===== config.mk =====
export PLATFORM = asap7
export DESIGN_NAME = vstu_axi_write_responder_flat
export DESIGN_NICKNAME = d
export VERILOG_FILES = /design/src/rtl/vstu_axi_write_responder_if.sv /design/src/rtl/vstu_axi_write_responder.sv /design/src/flat_wrapper.sv
export SDC_FILE = /design/constraint.sdc
export NUM_CORES = 1
export LEC_CHECK = 0
export ABC_AREA = 1
export BUFFER_PORTS_ARGS = -buffer_cell BUFx3_ASAP7_75t_R
export CAP_MARGIN = 10
export CORE_MARGIN = 1
export CORE_UTILIZATION = 55
export CORNER = BC
export DETAILED_ROUTE_END_ITERATION = 10
export GPL_ROUTABILITY_DRIVEN = 0
export GPL_TIMING_DRIVEN = 0
export PLACE_DENSITY = 0.79
export SETUP_SLACK_MARGIN = 50.0
export SYNTH_ARGS = -nofsm -noshare
export SYNTH_HDL_FRONTEND = slang
export SYNTH_SLANG_ARGS = --single-unit

===== constraint.sdc =====
# times in ps, capacitances in fF
create_clock -name clk_i -period 400 [get_ports clk_i]
set_input_delay 80 -clock clk_i [delete_from_list [all_inputs] [get_ports clk_i]]
set_output_delay 80 -clock clk_i [all_outputs]
set_load 2 [all_outputs]

===== src/rtl/vstu_axi_write_responder_if.sv =====
// AW/W/B slave bundle plus the SRAM-style write port of the responder.
// slave: responder side; master: traffic source and memory model side.
interface vstu_axi_write_responder_if #(
  parameter int unsigned AxiDataWidth = 64,
  parameter int unsigned AxiAddrWidth = 32,
  parameter int unsigned AxiIdWidth   = 4,
  parameter int unsigned MemAddrWidth = 16
) ();
  localparam int unsigned StrbW = AxiDataWidth / 8;

  logic                    aw_valid_i;
  logic                    aw_ready_o;
  logic [AxiAddrWidth-1:0] aw_addr_i;
  logic [7:0]              aw_len_i;
  logic [2:0]              aw_size_i;
  logic [1:0]              aw_burst_i;
  logic [AxiIdWidth-1:0]   aw_id_i;

  logic                    w_valid_i;
  logic                    w_ready_o;
  logic [AxiDataWidth-1:0] w_data_i;
  logic [StrbW-1:0]        w_strb_i;
  logic                    w_last_i;

  logic                    b_valid_o;
  logic                    b_ready_i;
  logic [AxiIdWidth-1:0]   b_id_o;
  logic [1:0]              b_resp_o;

  logic                    mem_req_o;
  logic                    mem_gnt_i;
  logic [MemAddrWidth-1:0] mem_addr_o;
  logic [AxiDataWidth-1:0] mem_wdata_o;
  logic [StrbW-1:0]        mem_be_o;

  modport slave (
    input  aw_valid_i, aw_addr_i, aw_len_i,
    input  aw_size_i, aw_burst_i, aw_id_i,
    output aw_ready_o,
    input  w_valid_i, w_data_i, w_strb_i, w_last_i,
    output w_ready_o,
    output b_valid_o, b_id_o, b_resp_o,
    input  b_ready_i,
    output mem_req_o, mem_addr_o, mem_wdata_o, mem_be_o,
    input  mem_gnt_i
  );

  modport master (
    output aw_valid_i, aw_addr_i, aw_len_i,
    output aw_size_i, aw_burst_i, aw_id_i,
    input  aw_ready_o,
    output w_valid_i, w_data_i, w_strb_i, w_last_i,
    input  w_ready_o,
    input  b_valid_o, b_id_o, b_resp_o,
    output b_ready_i,
    input  mem_req_o, mem_addr_o, mem_wdata_o, mem_be_o,
    output mem_gnt_i
  );
endinterface


===== src/rtl/vstu_axi_write_responder.sv =====
// AXI write responder: queues AW, writes each W beat to memory, returns B.
// Ports: clk_i, rst_i (async high), bus (slave modport), busy_o.
module vstu_axi_write_responder #(
  parameter int unsigned AxiDataWidth = 64,
  parameter int unsigned AxiAddrWidth = 32,
  parameter int unsigned AxiIdWidth   = 4,
  parameter int unsigned AwFifoDepth  = 4,
  parameter int unsigned BFifoDepth   = 4,
  parameter int unsigned MemAddrWidth = 16
) (
  input  logic clk_i,
  input  logic rst_i,
  vstu_axi_write_responder_if.slave bus,
  output logic busy_o
);
  localparam int unsigned StrbW  = AxiDataWidth / 8;
  localparam int unsigned OffW   = $clog2(StrbW);
  localparam int unsigned AwPtrW = $clog2(AwFifoDepth);
  localparam int unsigned BPtrW  = $clog2(BFifoDepth);

  localparam logic [1:0] BurstFixed = 2'd0;
  localparam logic [1:0] BurstIncr  = 2'd1;
  localparam logic [1:0] RespOkay   = 2'd0;
  localparam logic [1:0] RespSlverr = 2'd2;

  typedef struct packed {
    logic [AxiAddrWidth-1:0] addr;
    logic [7:0]              len;
    logic [2:0]              size;
    logic [1:0]              burst;
    logic [AxiIdWidth-1:0]   id;
  } aw_t;

  typedef struct packed {
    logic [AxiIdWidth-1:0] id;
    logic [1:0]            resp;
  } b_t;

  typedef enum logic {
    IDLE,
    BURST
  } state_e;

  state_e state_q, state_d;

  // Held low through reset so aw_ready_o only rises after release.
  logic live_q;

  // AW FIFO
  aw_t             aw_mem [AwFifoDepth];
  logic [AwPtrW:0] aw_wptr_q, aw_rptr_q;
  logic            aw_empty, aw_full;
  logic            aw_push, aw_pop;
  aw_t             aw_in, aw_head;

  // B FIFO
  b_t             b_mem [BFifoDepth];
  logic [BPtrW:0] b_wptr_q, b_rptr_q;
  logic           b_empty, b_full;
  logic           b_push, b_pop;
  b_t             b_in, b_head;

  // Active burst
  aw_t        act_q;
  logic [8:0] beat_cnt_q;
  logic       cfg_err_q;
  logic       last_err_q;
  logic       head_err;

  logic       is_final, last_bad;
  logic       beat_fire;
  logic       mem_req, w_ready;

  logic [AxiAddrWidth-1:0] size_mask;
  logic [AxiAddrWidth-1:0] aligned;
  logic [AxiAddrWidth-1:0] step;
  logic [AxiAddrWidth-1:0] beat_addr;

  assign aw_empty = aw_wptr_q == aw_rptr_q;
  assign aw_full  =
    (aw_wptr_q[AwPtrW] != aw_rptr_q[AwPtrW]) &&
    (aw_wptr_q[AwPtrW-1:0] == aw_rptr_q[AwPtrW-1:0]);

  assign b_empty = b_wptr_q == b_rptr_q;
  assign b_full  =
    (b_wptr_q[BPtrW] != b_rptr_q[BPtrW]) &&
    (b_wptr_q[BPtrW-1:0] == b_rptr_q[BPtrW-1:0]);

  assign aw_in.addr  = bus.aw_addr_i;
  assign aw_in.len   = bus.aw_len_i;
  assign aw_in.size  = bus.aw_size_i;
  assign aw_in.burst = bus.aw_burst_i;
  assign aw_in.id    = bus.aw_id_i;

  assign aw_head = aw_mem[aw_rptr_q[AwPtrW-1:0]];
  assign b_head  = b_mem[b_rptr_q[BPtrW-1:0]];

  assign bus.aw_ready_o = live_q && !aw_full;
  assign aw_push = bus.aw_valid_i && bus.aw_ready_o;

  assign bus.b_valid_o = !b_empty;
  assign bus.b_id_o    = b_head.id;
  assign bus.b_resp_o  = b_head.resp;
  assign b_pop = bus.b_valid_o && bus.b_ready_i;

  // Oversized beats and WRAP/reserved bursts are drained, not written.
  assign head_err =
    (aw_head.size > 3'(OffW)) ||
    (aw_head.burst != BurstFixed &&
     aw_head.burst != BurstIncr);

  // Beat n > 0 of INCR steps from the size-aligned start address.
  assign size_mask =
    (AxiAddrWidth'(1) << act_q.size) - AxiAddrWidth'(1);
  assign aligned = act_q.addr & ~size_mask;
  assign step =
    AxiAddrWidth'(beat_cnt_q) << act_q.size;

  always_comb begin
    beat_addr = act_q.addr;
    if (act_q.burst == BurstIncr && beat_cnt_q != 9'd0)
      beat_addr = aligned + step;
  end

  assign is_final = beat_cnt_q == {1'b0, act_q.len};
  assign last_bad = bus.w_last_i != is_final;

  assign b_in.id   = act_q.id;
  assign b_in.resp =
    (cfg_err_q || last_err_q || last_bad) ?
    RespSlverr : RespOkay;

  always_comb begin
    state_d   = state_q;
    aw_pop    = 1'b0;
    mem_req   = 1'b0;
    w_ready   = 1'b0;
    beat_fire = 1'b0;
    b_push    = 1'b0;
    unique case (state_q)
      IDLE: begin
        if (!aw_empty) begin
          aw_pop  = 1'b1;
          state_d = BURST;
        end
      end
      BURST: begin
        if (cfg_err_q) begin
          w_ready = !b_full;
        end else begin
          mem_req = bus.w_valid_i && !b_full;
          w_ready = bus.mem_gnt_i && !b_full;
        end
        beat_fire = bus.w_valid_i && w_ready;
        if (beat_fire && is_final) begin
          b_push  = 1'b1;
          state_d = IDLE;
        end
      end
      default: state_d = IDLE;
    endcase
  end

  assign bus.w_ready_o = w_ready;
  assign bus.mem_req_o = mem_req;

  always_comb begin
    bus.mem_addr_o  = '0;
    bus.mem_wdata_o = '0;
    bus.mem_be_o    = '0;
    if (state_q == BURST) begin
      bus.mem_addr_o  =
        beat_addr[MemAddrWidth+OffW-1:OffW];
      bus.mem_wdata_o = bus.w_data_i;
      bus.mem_be_o    = bus.w_strb_i;
    end
  end

  assign busy_o =
    !aw_empty || state_q == BURST || !b_empty;

  always_ff @(posedge clk_i) begin
    if (aw_push)
      aw_mem[aw_wptr_q[AwPtrW-1:0]] <= aw_in;
    if (b_push)
      b_mem[b_wptr_q[BPtrW-1:0]] <= b_in;
  end

  always_ff @(posedge clk_i or posedge rst_i) begin
    if (rst_i) begin
      state_q    <= IDLE;
      live_q     <= 1'b0;
      aw_wptr_q  <= '0;
      aw_rptr_q  <= '0;
      b_wptr_q   <= '0;
      b_rptr_q   <= '0;
      act_q      <= '0;
      beat_cnt_q <= '0;
      cfg_err_q  <= 1'b0;
      last_err_q <= 1'b0;
    end else begin
      state_q <= state_d;
      live_q  <= 1'b1;
      if (aw_push) aw_wptr_q <= aw_wptr_q + 1'b1;
      if (aw_pop)  aw_rptr_q <= aw_rptr_q + 1'b1;
      if (b_push)  b_wptr_q  <= b_wptr_q + 1'b1;
      if (b_pop)   b_rptr_q  <= b_rptr_q + 1'b1;
      if (aw_pop) begin
        act_q      <= aw_head;
        beat_cnt_q <= '0;
        cfg_err_q  <= head_err;
        last_err_q <= 1'b0;
      end else if (beat_fire) begin
        if (last_bad) last_err_q <= 1'b1;
        if (!is_final) beat_cnt_q <= beat_cnt_q + 9'd1;
      end
    end
  end
endmodule


===== src/flat_wrapper.sv =====
// flat-port wrapper written by rule: the top's interface ports become plain ports
module vstu_axi_write_responder_flat 
#(
  parameter int unsigned AxiDataWidth = 64,
  parameter int unsigned AxiAddrWidth = 32,
  parameter int unsigned AxiIdWidth   = 4,
  parameter int unsigned AwFifoDepth  = 4,
  parameter int unsigned BFifoDepth   = 4,
  parameter int unsigned MemAddrWidth = 16
)
  (clk_i, rst_i, busy_o, bus_aw_valid_i, bus_aw_addr_i, bus_aw_len_i, bus_aw_size_i, bus_aw_burst_i, bus_aw_id_i, bus_aw_ready_o, bus_w_valid_i, bus_w_data_i, bus_w_strb_i, bus_w_last_i, bus_w_ready_o, bus_b_valid_o, bus_b_id_o, bus_b_resp_o, bus_b_ready_i, bus_mem_req_o, bus_mem_addr_o, bus_mem_wdata_o, bus_mem_be_o, bus_mem_gnt_i);
  vstu_axi_write_responder_if #(.AxiDataWidth(AxiDataWidth), .AxiAddrWidth(AxiAddrWidth), .AxiIdWidth(AxiIdWidth), .MemAddrWidth(MemAddrWidth)) bus_i ();
  input  logic clk_i;
  input  logic rst_i;
  output logic busy_o;
  input wire logic [$bits(bus_i.aw_valid_i)-1:0] bus_aw_valid_i;
  input wire logic [$bits(bus_i.aw_addr_i)-1:0] bus_aw_addr_i;
  input wire logic [$bits(bus_i.aw_len_i)-1:0] bus_aw_len_i;
  input wire logic [$bits(bus_i.aw_size_i)-1:0] bus_aw_size_i;
  input wire logic [$bits(bus_i.aw_burst_i)-1:0] bus_aw_burst_i;
  input wire logic [$bits(bus_i.aw_id_i)-1:0] bus_aw_id_i;
  output wire logic [$bits(bus_i.aw_ready_o)-1:0] bus_aw_ready_o;
  input wire logic [$bits(bus_i.w_valid_i)-1:0] bus_w_valid_i;
  input wire logic [$bits(bus_i.w_data_i)-1:0] bus_w_data_i;
  input wire logic [$bits(bus_i.w_strb_i)-1:0] bus_w_strb_i;
  input wire logic [$bits(bus_i.w_last_i)-1:0] bus_w_last_i;
  output wire logic [$bits(bus_i.w_ready_o)-1:0] bus_w_ready_o;
  output wire logic [$bits(bus_i.b_valid_o)-1:0] bus_b_valid_o;
  output wire logic [$bits(bus_i.b_id_o)-1:0] bus_b_id_o;
  output wire logic [$bits(bus_i.b_resp_o)-1:0] bus_b_resp_o;
  input wire logic [$bits(bus_i.b_ready_i)-1:0] bus_b_ready_i;
  output wire logic [$bits(bus_i.mem_req_o)-1:0] bus_mem_req_o;
  output wire logic [$bits(bus_i.mem_addr_o)-1:0] bus_mem_addr_o;
  output wire logic [$bits(bus_i.mem_wdata_o)-1:0] bus_mem_wdata_o;
  output wire logic [$bits(bus_i.mem_be_o)-1:0] bus_mem_be_o;
  input wire logic [$bits(bus_i.mem_gnt_i)-1:0] bus_mem_gnt_i;
  assign bus_i.aw_valid_i = bus_aw_valid_i;
  assign bus_i.aw_addr_i = bus_aw_addr_i;
  assign bus_i.aw_len_i = bus_aw_len_i;
  assign bus_i.aw_size_i = bus_aw_size_i;
  assign bus_i.aw_burst_i = bus_aw_burst_i;
  assign bus_i.aw_id_i = bus_aw_id_i;
  assign bus_aw_ready_o = bus_i.aw_ready_o;
  assign bus_i.w_valid_i = bus_w_valid_i;
  assign bus_i.w_data_i = bus_w_data_i;
  assign bus_i.w_strb_i = bus_w_strb_i;
  assign bus_i.w_last_i = bus_w_last_i;
  assign bus_w_ready_o = bus_i.w_ready_o;
  assign bus_b_valid_o = bus_i.b_valid_o;
  assign bus_b_id_o = bus_i.b_id_o;
  assign bus_b_resp_o = bus_i.b_resp_o;
  assign bus_i.b_ready_i = bus_b_ready_i;
  assign bus_mem_req_o = bus_i.mem_req_o;
  assign bus_mem_addr_o = bus_i.mem_addr_o;
  assign bus_mem_wdata_o = bus_i.mem_wdata_o;
  assign bus_mem_be_o = bus_i.mem_be_o;
  assign bus_i.mem_gnt_i = bus_mem_gnt_i;
  vstu_axi_write_responder #(.AxiDataWidth(AxiDataWidth), .AxiAddrWidth(AxiAddrWidth), .AxiIdWidth(AxiIdWidth), .AwFifoDepth(AwFifoDepth), .BFifoDepth(BFifoDepth), .MemAddrWidth(MemAddrWidth)) u_core (.clk_i(clk_i), .rst_i(rst_i), .bus(bus_i), .busy_o(busy_o));
endmodule

==> results of run 1 <==
where the power goes:
part | internal (mW) | switching [mW]
Combinational | 0.771 | 0.731
Sequential | 1.36 | 0.197
Clock | 0.416 | 0.297
cell families after synthesis:
family | after synthesis
AOI/OAI and AO/OA | 482
and+or+nand+nor | 459
buffers and inverters | 283
DFF | 225
xor gates and xnor gates | 40
other | 2
metrics by stage:
| stage | setup TNS [ps] | total power [mW] | cells |
|---|---|---|---|
| floorplan | 0 | 2.86 | 1552 |
| global placement | 0 | 3.06 | 1898 |
| detailed placement | 0 | 3.07 | 1899 |
| CTS | -331 | 3.78 | 1953 |
| global route | -538 | 3.89 | 1955 |
| finish | -324 | 3.77 | 1955 |
sequential cells by signal (all words and copies together), names as in the netlist:
name               cells
u_core.aw_mem        144
u_core.act_q          36
u_core.b_mem          20
u_core.beat_cnt_q      9
u_core.aw_rptr_q       3
u_core.aw_wptr_q       3
u_core.b_rptr_q        3
u_core.b_wptr_q        3
u_core.cfg_err_q       1
u_core.last_err_q      1
u_core.live_q          1
u_core.state_q         1
area by class of cell:
type | instances | area (sq um) | area share
sequential | 225 | 70.9 | 0.324
clock inverter | 2 | 0.117 | 0.000533
tap | 134 | 3.91 | 0.0178
buffer | 93 | 8.28 | 0.0378
tie | 63 | 2.76 | 0.0126
timing repair buffer | 222 | 19.7 | 0.0900
clock buffer | 45 | 6.66 | 0.0304
multi-input combinational | 981 | 98.0 | 0.448
inverter | 190 | 8.53 | 0.0390
cells in the final DEF, fill, tap and decap left out, drive strengths merged, types with 25 or more instances in the layout:
cell	instances
BUF	360
NOR2	226
AO221	35
INV	192
TIEHI	62
AO21	248
DFFHQN	164
XOR2	25
AND2	97
OAI21	51
NAND2	92
DFFASRHQN	61
OA21	51
AOI21	94
how the worst min path moves through the flow:
stage,from,end,depth (start not counted)
2_1_floorplan,u_core.aw_mem[3][8],u_core.aw_mem[3][8],2
3_3_place_gp,u_core.aw_mem[3][7],u_core.aw_mem[3][7],2
3_5_place_dp,u_core.aw_mem[3][7],u_core.aw_mem[3][7],2
4_1_cts,rst_i,u_core.act_q[9],2
5_1_grt,bus_aw_len_i[5],u_core.aw_mem[1][14],2
6_report,bus_aw_len_i[6],u_core.aw_mem[1][15],2
timing repair:
item                       CTS  global route
setup endpoints to repair   16            17
setup buffers                7             2
resized for setup            5             1
pin swaps                    6             6
per-layer routing:
layer / up-vias / wire length (um) / GRT usage
M7: - / 0 / 0
M4: 128 / 434 / 0.0212
M6: 0 / 0 / 0
M1: 5366 / - / -
M3: 775 / 1960 / 0.242
M5: 0 / 95 / 0.0187
M2: 7156 / 1510 / 0.276
==> impl_metrics.csv, run 1 <==
group,metric,value,unit
status,outcome,"finished with violations",
status,violations,"setup timing",
yosys,async_flop_share,0.271,
sta,hold_viol,0,
sta,hold_ws,20.2,ps
critical_path,critPathKind,"flip-flop to output port",
power_and_ir_drop,power_density,17200,mW/mm^2
yosys,synthSimpleGateAreaFrac,0.227,
clocking,cts_hold_buf,0,
yosys,synthFlopType,"DFFHQNx1",
sta,tightest_slew,79.7,ps
yosys,synth_top_area_cell,"DFFHQNx1",
critical_path,r2r-end,"u_core.aw_mem[3][4]",
sta,drv_slew,0,
power_and_ir_drop,ir_drop,4.58,mV
layout,fillers,1806,
placement,dp_slack,44.0,ps
critical_path,start_kind,"flip-flop",
clocking,clock-sinks,225,
yosys,synth_area_leaders,"DFFHQNx1 (26%), DFFASRHQNx1 (12%), AO21x1 (12%)",
critical_path,cp_max_fo,10,
global_route,grt_pass1_wl,6280,um
route,viasPerCell,6.87,
clocking,cts_tree,"built",
layout,final_core_util,0.661,
critical_path,critPathCaptureType,"output port",
critical_path,crit_buf_inv,4,
run,drv_cap,0,
hold_path,worstHoldPathType,"primary input to flip-flop",
route,drt_first_pass_iters,4,
clocking,cts_made_buffers,26,
yosys,syn_area_per_cell,0.125,sq um
yosys,yosys-top-cells-count,"AO21x1 (247), NOR2x1 (219), INVx1 (185), DFFHQNx1 (164), AND2x2 (96)",
layout,stdcell_area,219,sq um
yosys,yosysMostFrequentCell,"AO21x1",
clocking,root_buffer,"BUFx4",
global_route,overflow,0,
die,start_util,0.561,
yosys,synthXorXnorAreaFrac,0.0346,
route,antenna_left,0,
critical_path,critical_path.cell_chain,"BUFx12 > INVx8 > BUFx12f > NOR2x2 > OAI21x1 > AOI21x1 > NOR2x1 > NAND2x1 > NAND2x2 > NOR2x2 > NAND2x1 > NOR2x1 > AOI21x1 > OAI21x1 > NAND2x1 > NOR2x1 > BUFx3",
critical_path,worstReg2RegStart,"u_core.aw_rptr_q[1]",
global_route,grt_pass1_vias,12514,
yosys,yosys.cell_types.count,40,
placement,dpl_cell_area,211,sq um
layout,area_growth,17.9,%
layout,drive_gt1_frac,0.317,
critical_path,worstPathRequired,320,ps
route,drt_wl_total,4000,um
layout,fin_nets,1930,
yosys,synthAdderAreaFrac,0,
sta,rsz0062_at_grt,"true",
route,route.vias.total,13425,
clocking,clockBufferDepth,3,
yosys,yosys.area.top_type_share,0.257,
sta,setup_ws,-32.8,ps
die,die_h,20.4,um
yosys,synthCells,1491,
critical_path,crit_cells,17,
sta,fmax,2310,MHz
critical_path,crit_family,"simple AND/OR/NAND/NOR gates",
die,die_area,415,sq um
power_and_ir_drop,p_leak,143,nW
yosys,synth-seq-cells,225,
global_route,grt_usage,0.115,
die,die_x,20.4,um
clocking,h-tree-depth,1,
route,drtIter0Drc,251,
yosys,ys_warn_count,1,
sta,min_period,433,ps
sta,relSlewSlack,0.751,
layout,antenna_cells,0,
sta,finClkSkew,7.14,ps
placement,dp_hpwl,3160,um
yosys,synth_compound_area_frac,0.266,
critical_path,cp_slowest_stage_delay,42,ps
placement,port_buffers,212,
yosys,seq_area_frac_synth,0.382,
critical_path,critPathLaunch,"u_core.act_q[6]",
sta,setup_viol,14,
yosys,synth_comb_area_leader,"compound AO/OA/AOI/OAI gates",
global_route,grt_max_degree,40,
clocking,clk_latency,74,ps
critical_path,endpoint,"bus_mem_addr_o[15]",
die,core-area,331,sq um
die,core.rowCount,67,
critical_path,slowest_stage,"DFFASRHQNx1",
critical_path,r2r_cells,11,
critical_path,worstPathArrival,353,ps
route,drc_errors,0,
die,ios,227,
clocking,clkSlewWorstSetupHoldPaths,13,ps
yosys,synth_area,186,sq um
critical_path,reg2reg_slack,134,ps
sta,period_share,1.08,
route,wl_per_cell,2.04,um
Note: power is estimated with default switching activity, not from simulation.
==> inputs of run 2 (changes only) <==
Settings changed: CORE_MARGIN 1 to 2, CORE_UTILIZATION 55 to 35, PLACE_DENSITY 0.79 to default.
==> run 2 against run 1 <==
  * The run still ends with setup timing unresolved
  * Non-clock buffer count did not move
  * Die area is 76% higher
  * Sequential power barely moved
  * Count of clock-buffer cells in the layout fell by 26
  * Clock skew barely moved
  * Maximum frequency is 2.4% higher
  * Critical endpoint unchanged
==> impl_metrics.csv, run 2 (synthesized netlist as in run 1, its figures left out) <==
group,metric,value,unit
route,viasPerCell,6.73,
sta,rsz0062_at_grt,"true",
clocking,clockBufferDepth,3,
sta,min_period,422,ps
die,die_h,27.0,um
sta,setup_ws,-22.5,ps
route,drt_first_pass_iters,3,
layout,final_cell_mix,"AO21x1 (247), BUFx3 (234), NOR2x1 (217)",
route,drt_wl_total,4520,um
power_and_ir_drop,ir_drop,4.45,mV
global_route,grt_pass1_wl,6850,um
hold_path,whs_path_depth,2,
clocking,h-tree-depth,1,
status,violations,"setup timing",
layout,stdcell_count,1963,
clocking,cts_made_buffers,14,
hold_path,hold_start,"bus_aw_len_i[4]",
route,top_layer,"M5",
power_and_ir_drop,p_leak,142,nW
route,drc_errors,0,
layout,fin_nets,1918,
clocking,clk_latency,64,ps
die,start_util,0.357,
die,die_area,731,sq um
sta,finClkSkew,7.10,ps
route,m4_length,351,um
power_and_ir_drop,power_density,17000,mW/mm^2
clocking,root_buffer,"BUFx8",
die,core.rowCount,84,
critical_path,worstReg2RegStart,"u_core.aw_rptr_q[1]",
critical_path,cp_max_fo,10,
sta,period_share,1.06,
placement,port_buffers,212,
placement,dp_hpwl,3550,um
sta,relSlewSlack,0.675,
layout,stdcell_area,219,sq um
die,die_x,27.0,um
sta,setup_viol,13,
route,antenna_left,0,
sta,tightest_slew,104,ps
layout,largest_reg_flops,144,
sta,drv_slew,0,
hold_path,min_to,"u_core.aw_mem[2][13]",
sta,hold_viol,0,
placement,dp_cells,1933,
clocking,cts_hold_buf,0,
critical_path,start_kind,"flip-flop",
route,route.vias.total,13212,
critical_path,reg2reg_slack,121,ps
layout,drive_gt1_frac,0.309,
sta,fmax,2370,MHz
critical_path,r2r_cells,11,
critical_path,critPathCaptureType,"output port",
global_route,grt_usage,0.0723,
global_route,grt_max_degree,34,
clocking,clock-sinks,225,
global_route,grt_pass1_vias,12069,
route,dr_wl_m3,2050,um
hold_path,worstHoldPathType,"primary input to flip-flop",
clocking,cts_tree,"built",
global_route,overflow,0,
die,ios,227,
route,wl_per_cell,2.30,um
critical_path,worstPathArrival,342,ps
placement,dp_slack,41.4,ps
placement,dpl_cell_area,212,sq um
layout,antenna_cells,0,
layout,area_growth,17.7,%
sta,tns,-219,ps
route,drtIter0Drc,286,
critical_path,critPathKind,"flip-flop to output port",
critical_path,r2r-end,"u_core.aw_mem[0][26]",
layout,final_common_cell,"AO21x1",
clocking,clkSlewWorstSetupHoldPaths,16,ps
critical_path,worstPathRequired,320,ps
layout,final_core_util,0.420,
die,core-area,521,sq um
route,routedLengthm2,1990,um
status,outcome,"finished with violations",
run,drv_cap,0,
[run 2: where the power goes]
part,internal [mW],switching (mW),total (mW),leakage (nW)
Sequential,1.36,0.195,1.55,32.0
Combinational,0.775,0.748,1.52,105
Clock,0.328,0.305,0.633,4.81
[run 2: per-stage QoR]
stage                     total power, mW  hold slack (ps)
after detailed placement             3.09             44.6
after global placement               3.08             44.6
after CTS                            3.72             29.1
after global routing                 3.83             27.3
final                                3.71             30.3
after floorplan                      2.86             43.4
[run 2: worst max-delay path by stage]
stage / startpoint / to / slack (ps)
after global routing: u_core.act_q[6] / bus_mem_addr_o[15] / -37
after CTS: u_core.act_q[6] / bus_mem_addr_o[15] / -23
final: u_core.act_q[6] / bus_mem_addr_o[15] / -22
after global placement: u_core.act_q[6] / bus_mem_addr_o[12] / 45
after detailed placement: u_core.act_q[6] / bus_mem_addr_o[15] / 41
after floorplan: u_core.act_q[6] / bus_mem_addr_o[12] / 73
[run 2: layout make-up]
type	instances	area, sq um
clock buffers	19	4.71
well taps	168	4.90
plain buffers	93	8.25
inverters	190	8.51
fillers	2642	302
repair buffers	222	19.9
flip-flops and latches	225	70.9
multi-input cells	981	98.2
tie cells	63	2.76
clock inverters	2	0.423
[run 2: repair_timing]
action | CTS | global route
pin swaps | 7 | 4
gates resized for setup | 9 | 3
hold endpoints to repair | 0 | 0
setup buffers | 6 | 3
endpoints found under the setup margin | 16 | 16
[run 2: metal layers]
layer / vias up / GRT usage
M7: - / 0
M6: 0 / 0
M5: 0 / 0.0139
M4: 97 / 0.0178
M3: 604 / 0.140
M2: 7182 / 0.180
M1: 5329 / -
[run 2: critical path: stages, from the launching register on]
cell	delay, ps
DFFASRHQNx1	43
BUFx12	22
INVx8	9
BUFx12f	16
NAND2x2	12
NAND2x2	9
AOI21x1	17
NOR2x1	12
OAI21x1	20
NAND2x2	13
NOR2x2	10
NAND2x1	8
OAI21x1	17
AOI21x1	20
OAI21x1	13
NAND2x1	9
NOR2x1	8
BUFx3	14
==> inputs of run 3 (changes only) <==
Settings changed: PLACE_DENSITY from default to 0.57.
==> run 3 against run 2 <==
  * The run still ends with setup timing unresolved
  * Cell count is 0.46% higher
  * Maximum frequency increased by 0.92%
  * Combinational power barely moved
  * Sequential power about the same
  * Register-to-register slack about the same
  * Sequential share of layout area decreased by 0.14 points
  * Sequential cell count did not move
  * Worst hold slack gained 1.2 ps
  * Worst setup slack improved by 3.9 ps
  * Via count grew 0.14%
  * Global-route usage grew 0.11 points
  * Critical path depth did not move
  * Critical path type unchanged
  * Highest routed layer unchanged
==> impl_metrics.csv, run 3 (synthesized netlist as in run 1, its figures left out) <==
group,metric,value,unit
sta,tns,-183,ps
global_route,grt_max_degree,34,
critical_path,critical_path.cell_chain,"BUFx12 > INVx8 > BUFx12f > NOR2x2 > OAI21x1 > BUFx3 > AOI21x1 > OAI21x1 > NAND2x2 > NOR2x2 > NAND2x1 > OAI21x1 > AOI21x1 > OAI21x1 > NAND2x1 > NOR2x1 > BUFx3",
power_and_ir_drop,ir_drop,4.70,mV
route,drtIter0Drc,232,
route,viasPerCell,6.71,
global_route,grt_usage,0.0734,
sta,hold_viol,0,
power_and_ir_drop,power,3.73,mW
die,core-area,521,sq um
clocking,clock-sinks,225,
critical_path,critPathKind,"flip-flop to output port",
clocking,root_buffer,"BUFx8",
clocking,clkSlewWorstSetupHoldPaths,15,ps
die,die_x,27.0,um
layout,final_cell_mix,"AO21x1 (247), BUFx3 (238), NOR2x1 (217)",
critical_path,worstPathArrival,339,ps
sta,period_share,1.05,
placement,dp_hpwl,3620,um
hold_path,whs_path_depth,2,
die,core.rowCount,84,
critical_path,start_kind,"flip-flop",
sta,min_period,419,ps
clocking,clockBufferDepth,3,
route,route.vias.total,13231,
power_and_ir_drop,p_leak,144,nW
status,violations,"setup timing",
sta,setup_ws,-18.6,ps
clocking,cts_tree,"built",
global_route,overflow,0,
critical_path,r2r_cells,11,
layout,fin_nets,1925,
critical_path,critPathMostFrequentCell,"OAI21x1",
status,outcome,"finished with violations",
sta,drv_slew,0,
die,start_util,0.357,
layout,largest_reg_flops,144,
route,wl_per_cell,2.35,um
die,die_h,27.0,um
sta,finClkSkew,5.31,ps
die,ios,227,
layout,fillers,2673,
sta,relSlewSlack,0.658,
route,drt_first_pass_iters,4,
critical_path,worstPathRequired,320,ps
die,die_area,731,sq um
clocking,clk_latency,63,ps
global_route,grt_pass1_wl,6920,um
hold_path,worstHoldPathType,"primary input to flip-flop",
critical_path,slowest_stage,"DFFASRHQNx1",
layout,area_growth,18.2,%
critical_path,critPathCaptureType,"output port",
sta,tightest_slew,109,ps
route,antenna_left,0,
route,drt_wl_total,4630,um
clocking,h-tree-depth,1,
layout,antenna_cells,0,
power_and_ir_drop,power_density,17000,mW/mm^2
global_route,grt_pass1_vias,12081,
sta,rsz0062_at_grt,"true",
critical_path,cp_slowest_stage_delay,42,ps
layout,final_core_util,0.422,
sta,setup_viol,12,
layout,final_common_cell,"AO21x1",
critical_path,cp_max_fo,8,
sta,fmax,2390,MHz
run,drv_cap,0,
clocking,cts_hold_buf,0,
clocking,cts_made_buffers,14,
layout,drive_gt1_frac,0.313,
route,drc_errors,0,
placement,port_buffers,212,
[run 3: worst paths after layout]
kind | startpoint | end | slack, ps
setup / recovery | u_core.act_q[6] | bus_mem_addr_o[15] | -19
hold / removal | bus_aw_addr_i[14] | u_core.aw_mem[2][31] | 32
setup reg to reg | u_core.aw_rptr_q[1] | u_core.aw_mem[3][10] | 122
hold reg to reg | u_core.aw_mem[3][11] | u_core.aw_mem[3][11] | 45
max in group asynchronous | rst_i | u_core.act_q[33] | 300
min in group asynchronous | rst_i | u_core.b_rptr_q[1] | 34
[run 3: per-layer routing]
| layer | part of all wire | up-vias | GRT usage | wire [um] |
|---|---|---|---|---|
| M1 | - | 5344 | - | - |
| M2 | 0.43 | 7227 | 0.180 | 2000 |
| M3 | 0.46 | 561 | 0.143 | 2120 |
| M4 | 0.083 | 99 | 0.0194 | 383 |
| M5 | 0.024 | 0 | 0.0138 | 113 |
| M6 | 0 | 0 | 0 | 0 |
| M7 | 0 | - | 0 | 0 |
[run 3: report_power, final]
part	switching (mW)	total [mW]	internal [mW]
sequential	0.194	1.55	1.36
clock	0.300	0.642	0.343
combinational	0.748	1.53	0.780
total	1.24	3.73	2.48
[run 3: stage by stage]
step / hold slack, ps / worst slack, ps / cell area, sq um / cells
2_1_floorplan: 43.4 / 73.2 / 188 / 1552
3_3_place_gp: 44.6 / 43.0 / 212 / 1932
3_5_place_dp: 44.7 / 41.6 / 212 / 1933
4_1_cts: 28.6 / -24.1 / 219 / 1964
5_1_grt: 28.4 / -34.3 / 220 / 1972
6_report: 31.5 / -18.6 / 220 / 1972
[run 3: area by class of cell]
class | instances | area [sq um] | area share
flip-flops and latches | 225 | 70.9 | 0.323
plain buffers | 93 | 8.27 | 0.0377
clock buffers | 21 | 4.97 | 0.0226
tie cells | 63 | 2.76 | 0.0126
multi-input cells | 981 | 98.3 | 0.448
repair buffers | 229 | 20.7 | 0.0944
inverters | 190 | 8.54 | 0.0389
well taps | 168 | 4.90 | 0.0223
clock inverters | 2 | 0.190 | 0.000863
[run 3: timing repair]
action | 4_1_cts | 5_1_grt
pin swaps | 10 | 29
setup endpoints to repair | 16 | 16
gates cloned | 1 | 0
setup buffers | 7 | 8
resized for setup | 11 | 6
[run 3: worst max-delay path: cells and delay by family (launching register included)]
kind | cells | cell delay, ps
simple gates | 6 | 58
flops | 1 | 42
compound gates | 6 | 89
buf+inv | 5 | 80
